## src/rtl/data_memory_arbiter_if.sv

```systemverilog
// Connection bundle for data_memory_arbiter: both requester handshakes plus the single-port data memory.
// slave = the arbiter's view; master = requesters and memory together (e.g. a testbench).
interface data_memory_arbiter_if #(
   parameter int ADDR_WIDTH = 5,
   parameter int DATA_WIDTH = 16
);
   logic                  core_req;
   logic                  core_we;
   logic [ADDR_WIDTH-1:0] core_address;
   logic [DATA_WIDTH-1:0] core_wdata;
   logic                  core_ack;
   logic [DATA_WIDTH-1:0] core_rdata;
   logic                  core_stall;

   logic                  comms_req;
   logic                  comms_we;
   logic                  comms_lock;
   logic [ADDR_WIDTH-1:0] comms_address;
   logic [DATA_WIDTH-1:0] comms_wdata;
   logic                  comms_ack;
   logic [DATA_WIDTH-1:0] comms_rdata;

   logic [ADDR_WIDTH-1:0] address_rw;
   logic [DATA_WIDTH-1:0] data_in;
   logic                  memory_write_enable;
   logic [DATA_WIDTH-1:0] data_out;
   logic                  busy;

   modport slave (
      input  core_req, core_we, core_address, core_wdata,
      output core_ack, core_rdata, core_stall,
      input  comms_req, comms_we, comms_lock, comms_address, comms_wdata,
      output comms_ack, comms_rdata,
      output address_rw, data_in, memory_write_enable, busy,
      input  data_out
   );

   modport master (
      output core_req, core_we, core_address, core_wdata,
      input  core_ack, core_rdata, core_stall,
      output comms_req, comms_we, comms_lock, comms_address, comms_wdata,
      input  comms_ack, comms_rdata,
      input  address_rw, data_in, memory_write_enable, busy,
      output data_out
   );
endinterface

```

## src/rtl/data_memory_arbiter.sv

```systemverilog
// Round-robin arbiter sharing one single-port data memory between the core and the comms processor.
// One access per two cycles: grant at the edge, ACCESS drives the memory, DONE returns the ack.
module data_memory_arbiter #(
   parameter int ADDR_WIDTH      = 5,
   parameter int DATA_WIDTH      = 16,
   parameter int MAX_BURST       = 4,
   parameter int BURST_CNT_WIDTH = 3
) (
   input logic                  clk,
   input logic                  rst,
   data_memory_arbiter_if.slave bus
);
   typedef enum logic [1:0] {
      S_IDLE   = 2'd0,
      S_ACCESS = 2'd1,
      S_DONE   = 2'd2
   } state_t;

   localparam logic OWN_CORE  = 1'b0;
   localparam logic OWN_COMMS = 1'b1;
   localparam logic [BURST_CNT_WIDTH-1:0] BURST_MAX = BURST_CNT_WIDTH'(MAX_BURST);

   state_t                     r_state;
   state_t                     w_state_next;
   logic                       r_last_grant;
   logic                       r_lock;
   logic [BURST_CNT_WIDTH-1:0] r_burst_cnt;
   logic [BURST_CNT_WIDTH-1:0] w_burst_next;
   logic                       r_owner;
   logic                       r_we;
   logic [ADDR_WIDTH-1:0]      r_addr;
   logic [DATA_WIDTH-1:0]      r_wdata;
   logic                       r_core_ack;
   logic                       r_comms_ack;
   logic [DATA_WIDTH-1:0]      r_core_rdata;
   logic [DATA_WIDTH-1:0]      r_comms_rdata;

   logic w_any_req;
   logic w_both_req;
   logic w_lock_active;
   logic w_burst_ok;
   logic w_grant;
   logic w_grant_comms;

   assign w_any_req     = bus.core_req | bus.comms_req;
   assign w_both_req    = bus.core_req & bus.comms_req;
   assign w_lock_active = r_lock & (r_last_grant == OWN_COMMS);
   assign w_burst_ok    = (r_burst_cnt < BURST_MAX);

   always_comb begin
      w_state_next  = r_state;
      w_grant       = 1'b0;
      w_grant_comms = 1'b0;
      w_burst_next  = r_burst_cnt;

      case (r_state)
         S_IDLE, S_DONE: begin
            if (w_any_req) begin
               w_grant      = 1'b1;
               w_state_next = S_ACCESS;
            end else begin
               w_state_next = S_IDLE;
            end
         end
         S_ACCESS: w_state_next = S_DONE;
         default:  w_state_next = S_IDLE;
      endcase

      if (w_both_req)
         w_grant_comms = (w_lock_active & w_burst_ok) | (r_last_grant == OWN_CORE);
      else
         w_grant_comms = bus.comms_req;

      // The grant that carries comms_lock counts too: it is the first grant of the locked burst.
      if (!bus.core_req)
         w_burst_next = '0;
      else if (w_grant && !w_grant_comms)
         w_burst_next = '0;
      else if (w_grant && w_grant_comms && bus.comms_lock && w_burst_ok)
         w_burst_next = r_burst_cnt + BURST_CNT_WIDTH'(1);
   end

   always_ff @(posedge clk or negedge rst) begin
      if (!rst) begin
         r_state       <= S_IDLE;
         r_last_grant  <= OWN_COMMS;
         r_lock        <= 1'b0;
         r_burst_cnt   <= '0;
         r_owner       <= OWN_CORE;
         r_we          <= 1'b0;
         r_addr        <= '0;
         r_wdata       <= '0;
         r_core_ack    <= 1'b0;
         r_comms_ack   <= 1'b0;
         r_core_rdata  <= '0;
         r_comms_rdata <= '0;
      end else begin
         r_state     <= w_state_next;
         r_burst_cnt <= w_burst_next;
         r_core_ack  <= (r_state == S_ACCESS) && (r_owner == OWN_CORE);
         r_comms_ack <= (r_state == S_ACCESS) && (r_owner == OWN_COMMS);

         if (w_grant) begin
            r_owner      <= w_grant_comms;
            r_last_grant <= w_grant_comms;
            r_we         <= w_grant_comms ? bus.comms_we      : bus.core_we;
            r_addr       <= w_grant_comms ? bus.comms_address : bus.core_address;
            r_wdata      <= w_grant_comms ? bus.comms_wdata   : bus.core_wdata;
            if (w_grant_comms)
               r_lock <= bus.comms_lock;
         end

         if ((r_state == S_ACCESS) && !r_we) begin
            if (r_owner == OWN_COMMS)
               r_comms_rdata <= bus.data_out;
            else
               r_core_rdata  <= bus.data_out;
         end
      end
   end

   // Address/data come straight from the grant latch, so they hold between accesses.
   assign bus.address_rw          = r_addr;
   assign bus.data_in             = r_wdata;
   assign bus.memory_write_enable = (r_state == S_ACCESS) & r_we;
   assign bus.busy                = (r_state != S_IDLE);
   assign bus.core_ack            = r_core_ack;
   assign bus.comms_ack           = r_comms_ack;
   assign bus.core_rdata          = r_core_rdata;
   assign bus.comms_rdata         = r_comms_rdata;
   // Stall is forced low while reset is held so every output reads 0 in reset.
   assign bus.core_stall          = rst & bus.core_req & ~r_core_ack;
endmodule

```

## src/flat_wrapper.sv

```systemverilog
// flat-port wrapper written by rule: the top's interface ports become plain ports
module data_memory_arbiter_flat 
#(
   parameter int ADDR_WIDTH      = 5,
   parameter int DATA_WIDTH      = 16,
   parameter int MAX_BURST       = 4,
   parameter int BURST_CNT_WIDTH = 3
)
  (clk, rst, bus_core_req, bus_core_we, bus_core_address, bus_core_wdata, bus_core_ack, bus_core_rdata, bus_core_stall, bus_comms_req, bus_comms_we, bus_comms_lock, bus_comms_address, bus_comms_wdata, bus_comms_ack, bus_comms_rdata, bus_address_rw, bus_data_in, bus_memory_write_enable, bus_busy, bus_data_out);
  data_memory_arbiter_if #(.ADDR_WIDTH(ADDR_WIDTH), .DATA_WIDTH(DATA_WIDTH)) bus_i ();
  input logic clk;
  input logic rst;
  input wire logic [$bits(bus_i.core_req)-1:0] bus_core_req;
  input wire logic [$bits(bus_i.core_we)-1:0] bus_core_we;
  input wire logic [$bits(bus_i.core_address)-1:0] bus_core_address;
  input wire logic [$bits(bus_i.core_wdata)-1:0] bus_core_wdata;
  output wire logic [$bits(bus_i.core_ack)-1:0] bus_core_ack;
  output wire logic [$bits(bus_i.core_rdata)-1:0] bus_core_rdata;
  output wire logic [$bits(bus_i.core_stall)-1:0] bus_core_stall;
  input wire logic [$bits(bus_i.comms_req)-1:0] bus_comms_req;
  input wire logic [$bits(bus_i.comms_we)-1:0] bus_comms_we;
  input wire logic [$bits(bus_i.comms_lock)-1:0] bus_comms_lock;
  input wire logic [$bits(bus_i.comms_address)-1:0] bus_comms_address;
  input wire logic [$bits(bus_i.comms_wdata)-1:0] bus_comms_wdata;
  output wire logic [$bits(bus_i.comms_ack)-1:0] bus_comms_ack;
  output wire logic [$bits(bus_i.comms_rdata)-1:0] bus_comms_rdata;
  output wire logic [$bits(bus_i.address_rw)-1:0] bus_address_rw;
  output wire logic [$bits(bus_i.data_in)-1:0] bus_data_in;
  output wire logic [$bits(bus_i.memory_write_enable)-1:0] bus_memory_write_enable;
  output wire logic [$bits(bus_i.busy)-1:0] bus_busy;
  input wire logic [$bits(bus_i.data_out)-1:0] bus_data_out;
  assign bus_i.core_req = bus_core_req;
  assign bus_i.core_we = bus_core_we;
  assign bus_i.core_address = bus_core_address;
  assign bus_i.core_wdata = bus_core_wdata;
  assign bus_core_ack = bus_i.core_ack;
  assign bus_core_rdata = bus_i.core_rdata;
  assign bus_core_stall = bus_i.core_stall;
  assign bus_i.comms_req = bus_comms_req;
  assign bus_i.comms_we = bus_comms_we;
  assign bus_i.comms_lock = bus_comms_lock;
  assign bus_i.comms_address = bus_comms_address;
  assign bus_i.comms_wdata = bus_comms_wdata;
  assign bus_comms_ack = bus_i.comms_ack;
  assign bus_comms_rdata = bus_i.comms_rdata;
  assign bus_address_rw = bus_i.address_rw;
  assign bus_data_in = bus_i.data_in;
  assign bus_memory_write_enable = bus_i.memory_write_enable;
  assign bus_busy = bus_i.busy;
  assign bus_i.data_out = bus_data_out;
  data_memory_arbiter #(.ADDR_WIDTH(ADDR_WIDTH), .DATA_WIDTH(DATA_WIDTH), .MAX_BURST(MAX_BURST), .BURST_CNT_WIDTH(BURST_CNT_WIDTH)) u_core (.clk(clk), .rst(rst), .bus(bus_i));
endmodule
```

## config.mk

```make
export PLATFORM = ihp-sg13g2
export DESIGN_NAME = data_memory_arbiter_flat
export DESIGN_NICKNAME = d
export VERILOG_FILES = /design/src/rtl/data_memory_arbiter_if.sv /design/src/rtl/data_memory_arbiter.sv /design/src/flat_wrapper.sv
export SDC_FILE = /design/constraint.sdc
export NUM_CORES = 1
export LEC_CHECK = 0
export BUFFER_PORTS_ARGS = -buffer_cell sg13g2_buf_1
export CAP_MARGIN = 20
export CELL_PAD_IN_SITES_DETAIL_PLACEMENT = 1
export CELL_PAD_IN_SITES_GLOBAL_PLACEMENT = 1
export CORE_UTILIZATION = 40
export CTS_CLUSTER_SIZE = 5
export DETAILED_ROUTE_END_ITERATION = 10
export HOLD_SLACK_MARGIN = 0.03
export PLACE_DENSITY = 0.87
export SETUP_SLACK_MARGIN = 0.05
export SKIP_CTS_REPAIR_TIMING = 1
export SLEW_MARGIN = 20
export SYNTH_ARGS = -nofsm -noshare
export SYNTH_HDL_FRONTEND = slang
export SYNTH_SLANG_ARGS = --single-unit
export TNS_END_PERCENT = 5
```

## constraint.sdc

```tcl
create_clock -name clk -period 2.7 [get_ports clk]
set_input_delay 0.27 -clock clk [delete_from_list [all_inputs] [get_ports clk]]
set_output_delay 0.27 -clock clk [all_outputs]
set_load 0.02 [all_outputs]
```

==> metrics, run 1 <==
status=complete, but fails checks; failing checks=fanout limit; unrepaired setup endpoints after global routing=false; P_int=2.443 mW; Compound-Gate Fraction of Synth Area=10.04%; dpl cell area=5902 µm²; First DRT Iteration DRCs=96; Overflow after GRT=0; Max H-tree Level=4; Clock Sinks=64; vias in the first global route=2465; crit path launch type=register; Max Cap Viol=0; first-pass GRT wire length=18260 µm; Sw Share=24.02%; Syn Nets=304; number of distinct library cells after synthesis=24; area leader, netlist=dfrbpq_1; Die ar.=21720 µm²; post-route clock period utilization=54.80%; share of layout cells above drive strength 1=7.455%; Synth top area share=62.08%; Comb pwr share=21.9%; root buffer cell=buf_4; main combinational cell family by area after synthesis=multiplexers; synth top area cells=dfrbpq_1, mux2_1, a22oi_1; Setup violations, final=0; CTS tree=done; Die Width=147.4 µm; vias per inst=5.697; initial antenna violation count=0; Metal3 wire length=4103 µm; Reg2Reg Capture Point=u_core.bus.core_rdata[11]; routability cong.=0.5557; Metal4 WL=271 µm; crit end category=register; Clk pin slew, worst setup/hold paths=0.03 ns; post-synthesis xor/xnor area fraction=0%; Seq cells post-synth=64; Slew headroom=89.19%; number of top-level pins=123; Reg2Reg Launch Point=u_core.r_state[0]; area delta synth->final=24.60%; FP Rows=29; simple-gate share of the synthesized area=8.622%; P_sw=772.7 µW; hold path depth=3; critical path type=register to register; sequential fraction of the synthesis area=62.08%; fin area=6294 µm²; syn_area_per_cell=21.14 µm²; Max FO, Critical Path=8; mapped cell area=5051 µm²; most common cell after layout, fill and taps aside=buf_1; Hold Crit Start=bus_core_wdata[1]; drt drc=0; critical path arrival=1.68 ns; Initial Util=41.20%; most frequent cells in the layout=buf_1, dfrbpq_1, inv_1, mux2_1, nand2_1; setup TNS=0 ns; Tap Count=0; Routed WL=11830 µm; Die Span Y=147.4 µm; n_diodes=0; Gate Count Post-Synth=239; number of port buffers=122; post-synthesis mux area share=12.07%; Reg power frac=56.4%; Yosys warning count=1; Hold Path Sink=u_core.bus.data_in[1]; Routed Antenna Nets=0; leakage=371.7 nW; worst skew pair latency=0.32 ns; Max Clock Skew=0.002762 ns; R2R Setup Slk=1.22 ns; CTS Buf Count=17; Peak VDD IR=0.005058 V; Core Footprint=12260 µm²; via count=2216; Period minus WS final=1.480 ns; fin. max-slew vios=0; Final HPWL DP=9819 µm; clock network fraction of design power=21.7%; GRT Overall Usage=7.720%; nets=456; Metal2 wire length=7453 µm; largest net degree at the start of global routing=17; CTS max path bufs=2; final hold vios=0; Avg WL per Cell=30.41 µm; worst path required time=2.90 ns; total iterations of the first detailed-routing run=4; Power Density=511.0 nW/µm²; Hold WC Path Type=input pin to register; worst reg-to-reg path cell count=6; f_max=0.6759 GHz; max-fanout violation count=1; measured slew at the worst slew-check pin=0.2710 ns
[cells in the mapped netlist, drive strengths merged]
library cell	count
dfrbpq	64
mux2	33
inv	27
a21oi	23
nand2	23
a22oi	19
buf	14
nand3	9
nor2b	6
nor2	5
a21o	4
o21ai	4
and2	2
nand4	2
nand2b	1
nand3b	1
nor3	1
or2	1
[area by class of cell]
class / instances / area, µm²
Clock buffer: 17 / 391.9
Fill cell: 833 / 5966
Inverter: 27 / 147.0
Multi-Input combinational cell: 134 / 1553
Sequential cell: 64 / 3135
Timing Repair Buffer: 147 / 1067
[state kept, by name, indices dropped and copies added, names as in the netlist]
| signal | flops |
|---|---|
| u_core.r_we | 1 |
| u_core.bus.address_rw | 5 |
| u_core.bus.data_in | 16 |
| u_core.r_owner | 1 |
| u_core.r_lock | 1 |
| u_core.r_last_grant | 1 |
| u_core.r_state | 2 |
| u_core.bus.core_ack | 1 |
| u_core.bus.comms_rdata | 16 |
| u_core.r_burst_cnt | 3 |
| u_core.bus.core_rdata | 16 |
| u_core.bus.comms_ack | 1 |
[power groups by stage]
| stage | Clock [mW] | Sequential, mW | Combinational (mW) |
|---|---|---|---|
| after global routing | 0.745 | 1.85 | 0.771 |
| after floorplan | 0 | 1.98 | 0.273 |
| final | 0.699 | 1.81 | 0.704 |
| after CTS | 0.712 | 1.82 | 0.720 |
| after global placement | 0 | 1.82 | 0.695 |
| after detailed placement | 0 | 1.83 | 0.717 |
[logic make-up after synthesis]
kind of cell,count (synthesis)
AOI/OAI and AO/OA,50
buffers and inverters,41
DFF,64
and+or+nand+nor,51
muxes,33
[metal layers]
layer / global-route usage, % / vias up / share of wire (%)
Metal2: 22.68 / 1011 / 63
Metal3: 9.674 / 37 / 35
Metal4: 0.1704 / 0 / 2.3
Metal5: 0 / - / 0
Metal1: - / 1168 / -
[through the flow]
stage | cells | hold WS, ns | utilization (%) | power [mW] | worst slack, ns
6_report | 389 | 0.1145 | 51.34 | 3.216 | 1.220
5_1_grt | 389 | 0.09275 | 51.34 | 3.361 | 1.079
4_1_cts | 389 | 0.09913 | 51.34 | 3.252 | 1.184
3_5_place_dp | 372 | 0.2615 | 48.14 | 2.543 | 1.196
3_3_place_gp | 372 | 0.2583 | 48.14 | 2.515 | 1.233
2_1_floorplan | 239 | 0.2468 | - | 2.254 | 1.691
[worst max-delay path, stage by stage, from the launching register on]
cell and delay, ns:
dfrbpq_1 0.25, nor2b_2 0.16, nor2b_2 0.12, nor2b_2 0.19, buf_1 0.18, buf_1 0.25, mux2_1 0.22
[worst max path at each step]
stage / depth (start not counted) / start / to / slack [ns]
after floorplan: 6 / u_core.r_state[0] / u_core.bus.core_rdata[10] / 1.69
after detailed placement: 6 / u_core.r_state[0] / u_core.bus.core_rdata[11] / 1.20
final: 6 / u_core.r_state[0] / u_core.bus.core_rdata[11] / 1.22
after CTS: 6 / u_core.r_state[0] / u_core.bus.core_rdata[11] / 1.18
after global routing: 6 / u_core.r_state[0] / u_core.bus.core_rdata[9] / 1.08
after global placement: 6 / u_core.r_state[0] / u_core.bus.core_rdata[9] / 1.23
No activity file was read; power rests on OpenSTA's default activity.
==> inputs of run 2 (changes only) <==
--- a/config.mk
+++ b/config.mk
@@ -9,11 +9,11 @@
 export CAP_MARGIN = 20
 export CELL_PAD_IN_SITES_DETAIL_PLACEMENT = 1
 export CELL_PAD_IN_SITES_GLOBAL_PLACEMENT = 1
-export CORE_UTILIZATION = 40
+export CORE_UTILIZATION = 39
 export CTS_CLUSTER_SIZE = 5
 export DETAILED_ROUTE_END_ITERATION = 10
 export HOLD_SLACK_MARGIN = 0.03
-export PLACE_DENSITY = 0.87
+export PLACE_DENSITY = 0.85
 export SETUP_SLACK_MARGIN = 0.05
 export SKIP_CTS_REPAIR_TIMING = 1
 export SLEW_MARGIN = 20
==> constraint.sdc (replaced) <==
create_clock -name clk -period 1.55 [get_ports clk]
set_input_delay 0.155 -clock clk [delete_from_list [all_inputs] [get_ports clk]]
set_output_delay 0.155 -clock clk [all_outputs]
set_load 0.02 [all_outputs]
==> run 2 against run 1 <==
  * The run still ends with fanout limit unresolved
  * Combinational power grew 88%
  * Maximum frequency grew 13%
  * Die area grew 1.9%
  * First-iteration DRC count grew 99%
  * Non-clock buffer count grew 41
  * Clock skew grew 0.0014 ns
  * Total power grew 78%
  * Hold slack lost 0.094 ns
  * Sequential power grew 76%
  * Critical path depth shrank 1
  * Wire length grew 16%
  * Worst setup slack lost 0.97 ns
  * Largest power group unchanged
==> metrics, run 2 (synthesis gave the netlist of run 1 again) <==
status=complete, but fails checks; failing checks=fanout limit; crit path launch type=register; Routed Antenna Nets=0 (unchanged); Hold WS=0.02040 ns (-0.09409 ns); clock network fraction of design power=21.3% (-0.4 points); critical path arrival=1.51 ns (-0.17 ns); unrepaired setup endpoints after global routing=false; Max FO, Critical Path=8 (unchanged); Metal4 WL=461 µm (+70%); Power Density=823.7 nW/µm² (+61%); via count=2536 (+14%); Clock Sinks=64 (unchanged); First DRT Iteration DRCs=191 (+99%); worst path required time=1.76 ns (-1.14 ns); Slew headroom=89.97% (+0.77 points); n_diodes=0 (unchanged); Design Power=5.718 mW (+78%); CTS max path bufs=2 (unchanged); Initial Util=40.68% (-0.52 points); max-fanout violation count=1 (unchanged); most common cell after layout, fill and taps aside=buf_1; initial antenna violation count=0 (unchanged); f_max=0.7669 GHz (+13%); Setup violations, final=0 (unchanged); CTS Buf Count=17 (unchanged); dpl cell area=5946 µm² (+0.74%); P_sw=1.405 mW (+82%); measured slew at the worst slew-check pin=0.2516 ns (-0.01938 ns); routability cong.=0.5440 (-2.1%); Routed WL=13660 µm (+16%); Reg power frac=55.6% (-0.8 points); final hold vios=0 (unchanged); Tap Count=0 (unchanged); Hold WC Path Type=input pin to register; vias in the first global route=2565 (+4.1%); GRT Overall Usage=7.818% (+0.099 points); fin area=6942 µm² (+10%); area delta synth->final=37.43%; first-pass GRT wire length=18940 µm (+3.7%); Final HPWL DP=10060 µm (+2.5%); Peak VDD IR=0.01084 V (+110%); Avg WL per Cell=31.77 µm (+4.5%); vias per inst=5.898 (+3.5%); most frequent cells in the layout=buf_1, dfrbpq_1, dlygate4sd3_1; Max Cap Viol=0 (unchanged); Clk pin slew, worst setup/hold paths=0.03 ns (about the same); P_int=4.312 mW (+76%); Metal3 wire length=4688 µm (+14%); Max H-tree Level=4 (unchanged); post-route clock period utilization=84.13% (+29 points); Metal2 wire length=8512 µm (+14%); number of top-level pins=123 (unchanged); fin. max-slew vios=0 (unchanged); root buffer cell=buf_4; critical path type=register to register; Comb pwr share=23.1% (+1.2 points); CTS tree=done; Die Width=148.8 µm (+0.97%); worst skew pair latency=0.33 ns (about the same); Non-Filler Instances=430 (+11%); number of port buffers=122 (unchanged); Max Clock Skew=0.004119 ns (+0.001357 ns); crit end category=register; Core Footprint=12420 µm² (+1.3%); drt drc=0 (unchanged); share of layout cells above drive strength 1=7.907% (+0.45 points); Die ar.=22140 µm² (+1.9%); dpl cells=376 (+1.1%); largest net degree at the start of global routing=17 (unchanged); total iterations of the first detailed-routing run=4 (unchanged); FP Rows=29 (unchanged); Die Span Y=148.8 µm (+0.97%); leakage=344.4 nW (-7.4%); Period minus WS final=1.304 ns (-0.1757 ns); Overflow after GRT=0 (unchanged); Sw Share=24.58% (+0.55 points); nets=497 (+9.0%); setup TNS=0 ns (unchanged)
-- run 2: changes by cell type in the layout (fill, tap and decap cells not counted), sizes merged --
cell	change
buf	+4
dlygate4sd3	+37
-- run 2: layout make-up --
| cell class | instances | area [µm²] |
|---|---|---|
| clock buffers | 17 | 391.9 |
| flip-flops and latches | 64 | 3135 |
| fillers | 823 | 5476 |
| multi-input cells | 134 | 1553 |
| inverters | 27 | 147.0 |
| repair buffers | 188 | 1715 |
-- run 2: worst paths after layout --
path	from	end	cells past startpoint	slack, ns
max in group asynchronous	rst	u_core.bus.core_rdata[12]	3	0.96
max reg2reg	u_core.r_state[0]	u_core.bus.comms_rdata[10]	5	0.25
min	bus_core_wdata[15]	u_core.bus.data_in[15]	3	0.02
min reg2reg	u_core.r_state[1]	u_core.r_state[1]	1	0.28
max	u_core.r_state[0]	u_core.bus.comms_rdata[10]	5	0.25
min in group asynchronous	rst	u_core.r_burst_cnt[0]	1	0.14
-- run 2: metal layers --
metal,track usage (%),vias to the layer above,share of wire [%]
Metal1,-,1256,-
Metal2,21.91,1221,62
Metal3,10.50,57,34
Metal4,0.2502,2,3.4
Metal5,0,-,0
-- run 2: worst max-delay path: stages (launching register included) --
cell,delay (ns)
dfrbpq_1,0.26
nor2b_2,0.17
and2_1,0.11
nor2b_2,0.26
buf_2,0.21
mux2_1,0.19
-- run 2: power by group through the flow --
stage / logic (mW) / clock network, mW / registers, mW
after floorplan: 0.476 / 0 / 3.45
after global routing: 1.43 / 1.32 / 3.23
after detailed placement: 1.26 / 0 / 3.19
final: 1.32 / 1.22 / 3.18
after CTS: 1.27 / 1.24 / 3.18
after global placement: 1.22 / 0 / 3.18
-- run 2: stage by stage --
stage | util [%] | worst slack, ns
detailed placement | 47.88 | 0.2468
CTS | 51.04 | 0.2341
finish | 55.90 | 0.2461
global route | 55.90 | 0.1321
global placement | 47.88 | 0.3149
floorplan | - | 0.5415
==> inputs of run 3 (changes only) <==
==> constraint.sdc (replaced) <==
create_clock -name clk -period 1.27 [get_ports clk]
set_input_delay 0.127 -clock clk [delete_from_list [all_inputs] [get_ports clk]]
set_output_delay 0.127 -clock clk [all_outputs]
set_load 0.02 [all_outputs]
==> run 3 against run 2 <==
  * The flow still finishes with violations (fanout limit)
  * First-iteration DRC count up 22%
  * Wire length up 17%
  * Total power up 24%
  * Die area unchanged
  * Flip-flop and latch count unchanged
  * Sequential share of layout area down 2.9 points
  * Critical path depth unchanged
  * Clock skew about the same
  * Non-clock buffer count up 30
  * Combinational power up 31%
  * Largest power group unchanged
==> metrics, run 3 (synthesis gave the netlist of run 1 again) <==
leakage=321.7 nW (-6.6%); Clk pin slew, worst setup/hold paths=0.03 ns (about the same); Tap Count=0 (unchanged); Max H-tree Level=4 (unchanged); Hold WC Path Type=input pin to register; Largest delay share family, worst path=compound AO/OA/AOI/OAI gates; Routed WL=15970 µm (+17%); initial antenna violation count=0 (unchanged); Final Util=59.72% (+3.8 points); Overflow after GRT=0 (unchanged); Die Span Y=148.8 µm (unchanged); Avg WL per Cell=34.71 µm (+9.2%); CTS Buf Count=17 (unchanged); crit end category=register; CTS tree=done; dpl cell area=6040 µm² (+1.6%); FP Rows=29 (unchanged); worst path required time=1.45 ns (-0.31 ns); critical path type=register to register; post-route clock period utilization=96.39% (+12 points); share of layout cells above drive strength 1=9.348% (+1.4 points); vias in the first global route=2538 (-1.1%); routability cong.=0.5457 (+0.31%); largest net degree at the start of global routing=17 (unchanged); GRT Overall Usage=7.632% (-0.19 points); slowest stage delay, CP=0.23 ns (-0.03 ns); most frequent cells in the layout=buf_1, dfrbpq_1, dlygate4sd3_1; Die ar.=22140 µm² (unchanged); Routed Antenna Nets=0 (unchanged); f_max=0.8169 GHz (+6.5%); Max stage delay cell, worst path=buf_1; max-fanout violation count=1 (unchanged); n_diodes=0 (unchanged); number of top-level pins=123 (unchanged); area delta synth->final=46.80%; most common cell after layout, fill and taps aside=buf_1; total iterations of the first detailed-routing run=4 (unchanged); vias per inst=6.183 (+4.8%); nets=527 (+6.0%); critical path arrival=1.41 ns (-0.10 ns); Core Footprint=12420 µm² (unchanged); setup TNS=0 ns (unchanged); worst skew pair latency=0.33 ns (about the same); Die Width=148.8 µm (unchanged); WP buf/inv=1 (unchanged); Max Cap Viol=0 (unchanged); worst path cell trace=nand2b_1 -> a21oi_2 -> buf_1 -> a21oi_1 -> a22oi_1; Design Power=7.090 mW (+24%); fin area=7415 µm² (+6.8%); unrepaired setup endpoints after global routing=true; first-pass GRT wire length=18120 µm (-4.3%); First DRT Iteration DRCs=233 (+22%); Max Clock Skew=0.003808 ns (-0.0003107 ns); final hold vios=0 (unchanged); fin. max-slew vios=0 (unchanged); Final HPWL DP=9967 µm (-0.97%); failing checks=fanout limit; CTS max path bufs=2 (unchanged); Clock Sinks=64 (unchanged); measured slew at the worst slew-check pin=0.2669 ns (+0.01527 ns); Power Density=956.2 nW/µm² (+16%); status=complete, but fails checks; via count=2844 (+12%); number of port buffers=122 (unchanged); Hold WS=0.01052 ns (-0.009881 ns); crit path launch type=register; Peak VDD IR=0.01975 V (+82%); Period minus WS final=1.224 ns (-0.07984 ns); Setup violations, final=0 (unchanged); Max FO, Critical Path=8 (unchanged); drt drc=0 (unchanged); root buffer cell=buf_4; Slew headroom=89.36% (-0.61 points); Initial Util=40.68% (unchanged)
==> run 3: cell types whose count changed in the layout (fill, tap and decap cells not counted) <==
cell / delta
buf_2: +5
buf_4: +1
buf_8: +3
dlygate4sd3_1: +21
==> run 3: worst register-to-register path, stage by stage, from the launching register on <==
cell	delay (ns)
dfrbpq_1	0.19
nand2b_1	0.18
a21oi_2	0.21
buf_1	0.23
a21oi_1	0.14
a22oi_1	0.13
==> run 3: layout make-up <==
cell class / instances / area [µm²]
flip-flops and latches: 64 / 3135
inverters: 27 / 147.0
repair buffers: 218 / 2188
clock buffers: 17 / 391.9
multi-input cells: 134 / 1553
fillers: 805 / 5002
==> run 3: worst paths after layout <==
path | from | to | slack, ns | cells after the start
max | u_core.r_burst_cnt[2] | u_core.bus.data_in[5] | 0.05 | 5
min | bus_data_out[11] | u_core.bus.core_rdata[11] | 0.01 | 2
max reg2reg | u_core.r_burst_cnt[2] | u_core.bus.data_in[5] | 0.05 | 5
min reg2reg | u_core.r_state[1] | u_core.r_state[1] | 0.28 | 1
max in group asynchronous | rst | u_core.bus.comms_rdata[5] | 0.79 | 3
min in group asynchronous | rst | u_core.bus.data_in[6] | 0.18 | 1
==> run 3: per-layer routing <==
layer   global-route usage, %  wire length, µm  up-vias
Metal5                      0                0        -
Metal1                      -                -     1314
Metal4                 0.6045             1923        0
Metal3                  10.05             5038      154
Metal2                  21.28             9003     1376
==> run 3: power breakdown <==
group	total (mW)	switching, mW	internal [mW]
registers	3.88	0.248	3.63
logic	1.73	0.980	0.748
clock network	1.49	0.540	0.946
total	7.09	1.77	5.32
==> run 3: stage by stage <==
stage,setup WS (ns),instances
detailed placement,0.05002,380
global placement,0.1418,380
CTS,0.08223,397
floorplan,0.2615,239
global route,-0.03658,460
finish,0.04589,460
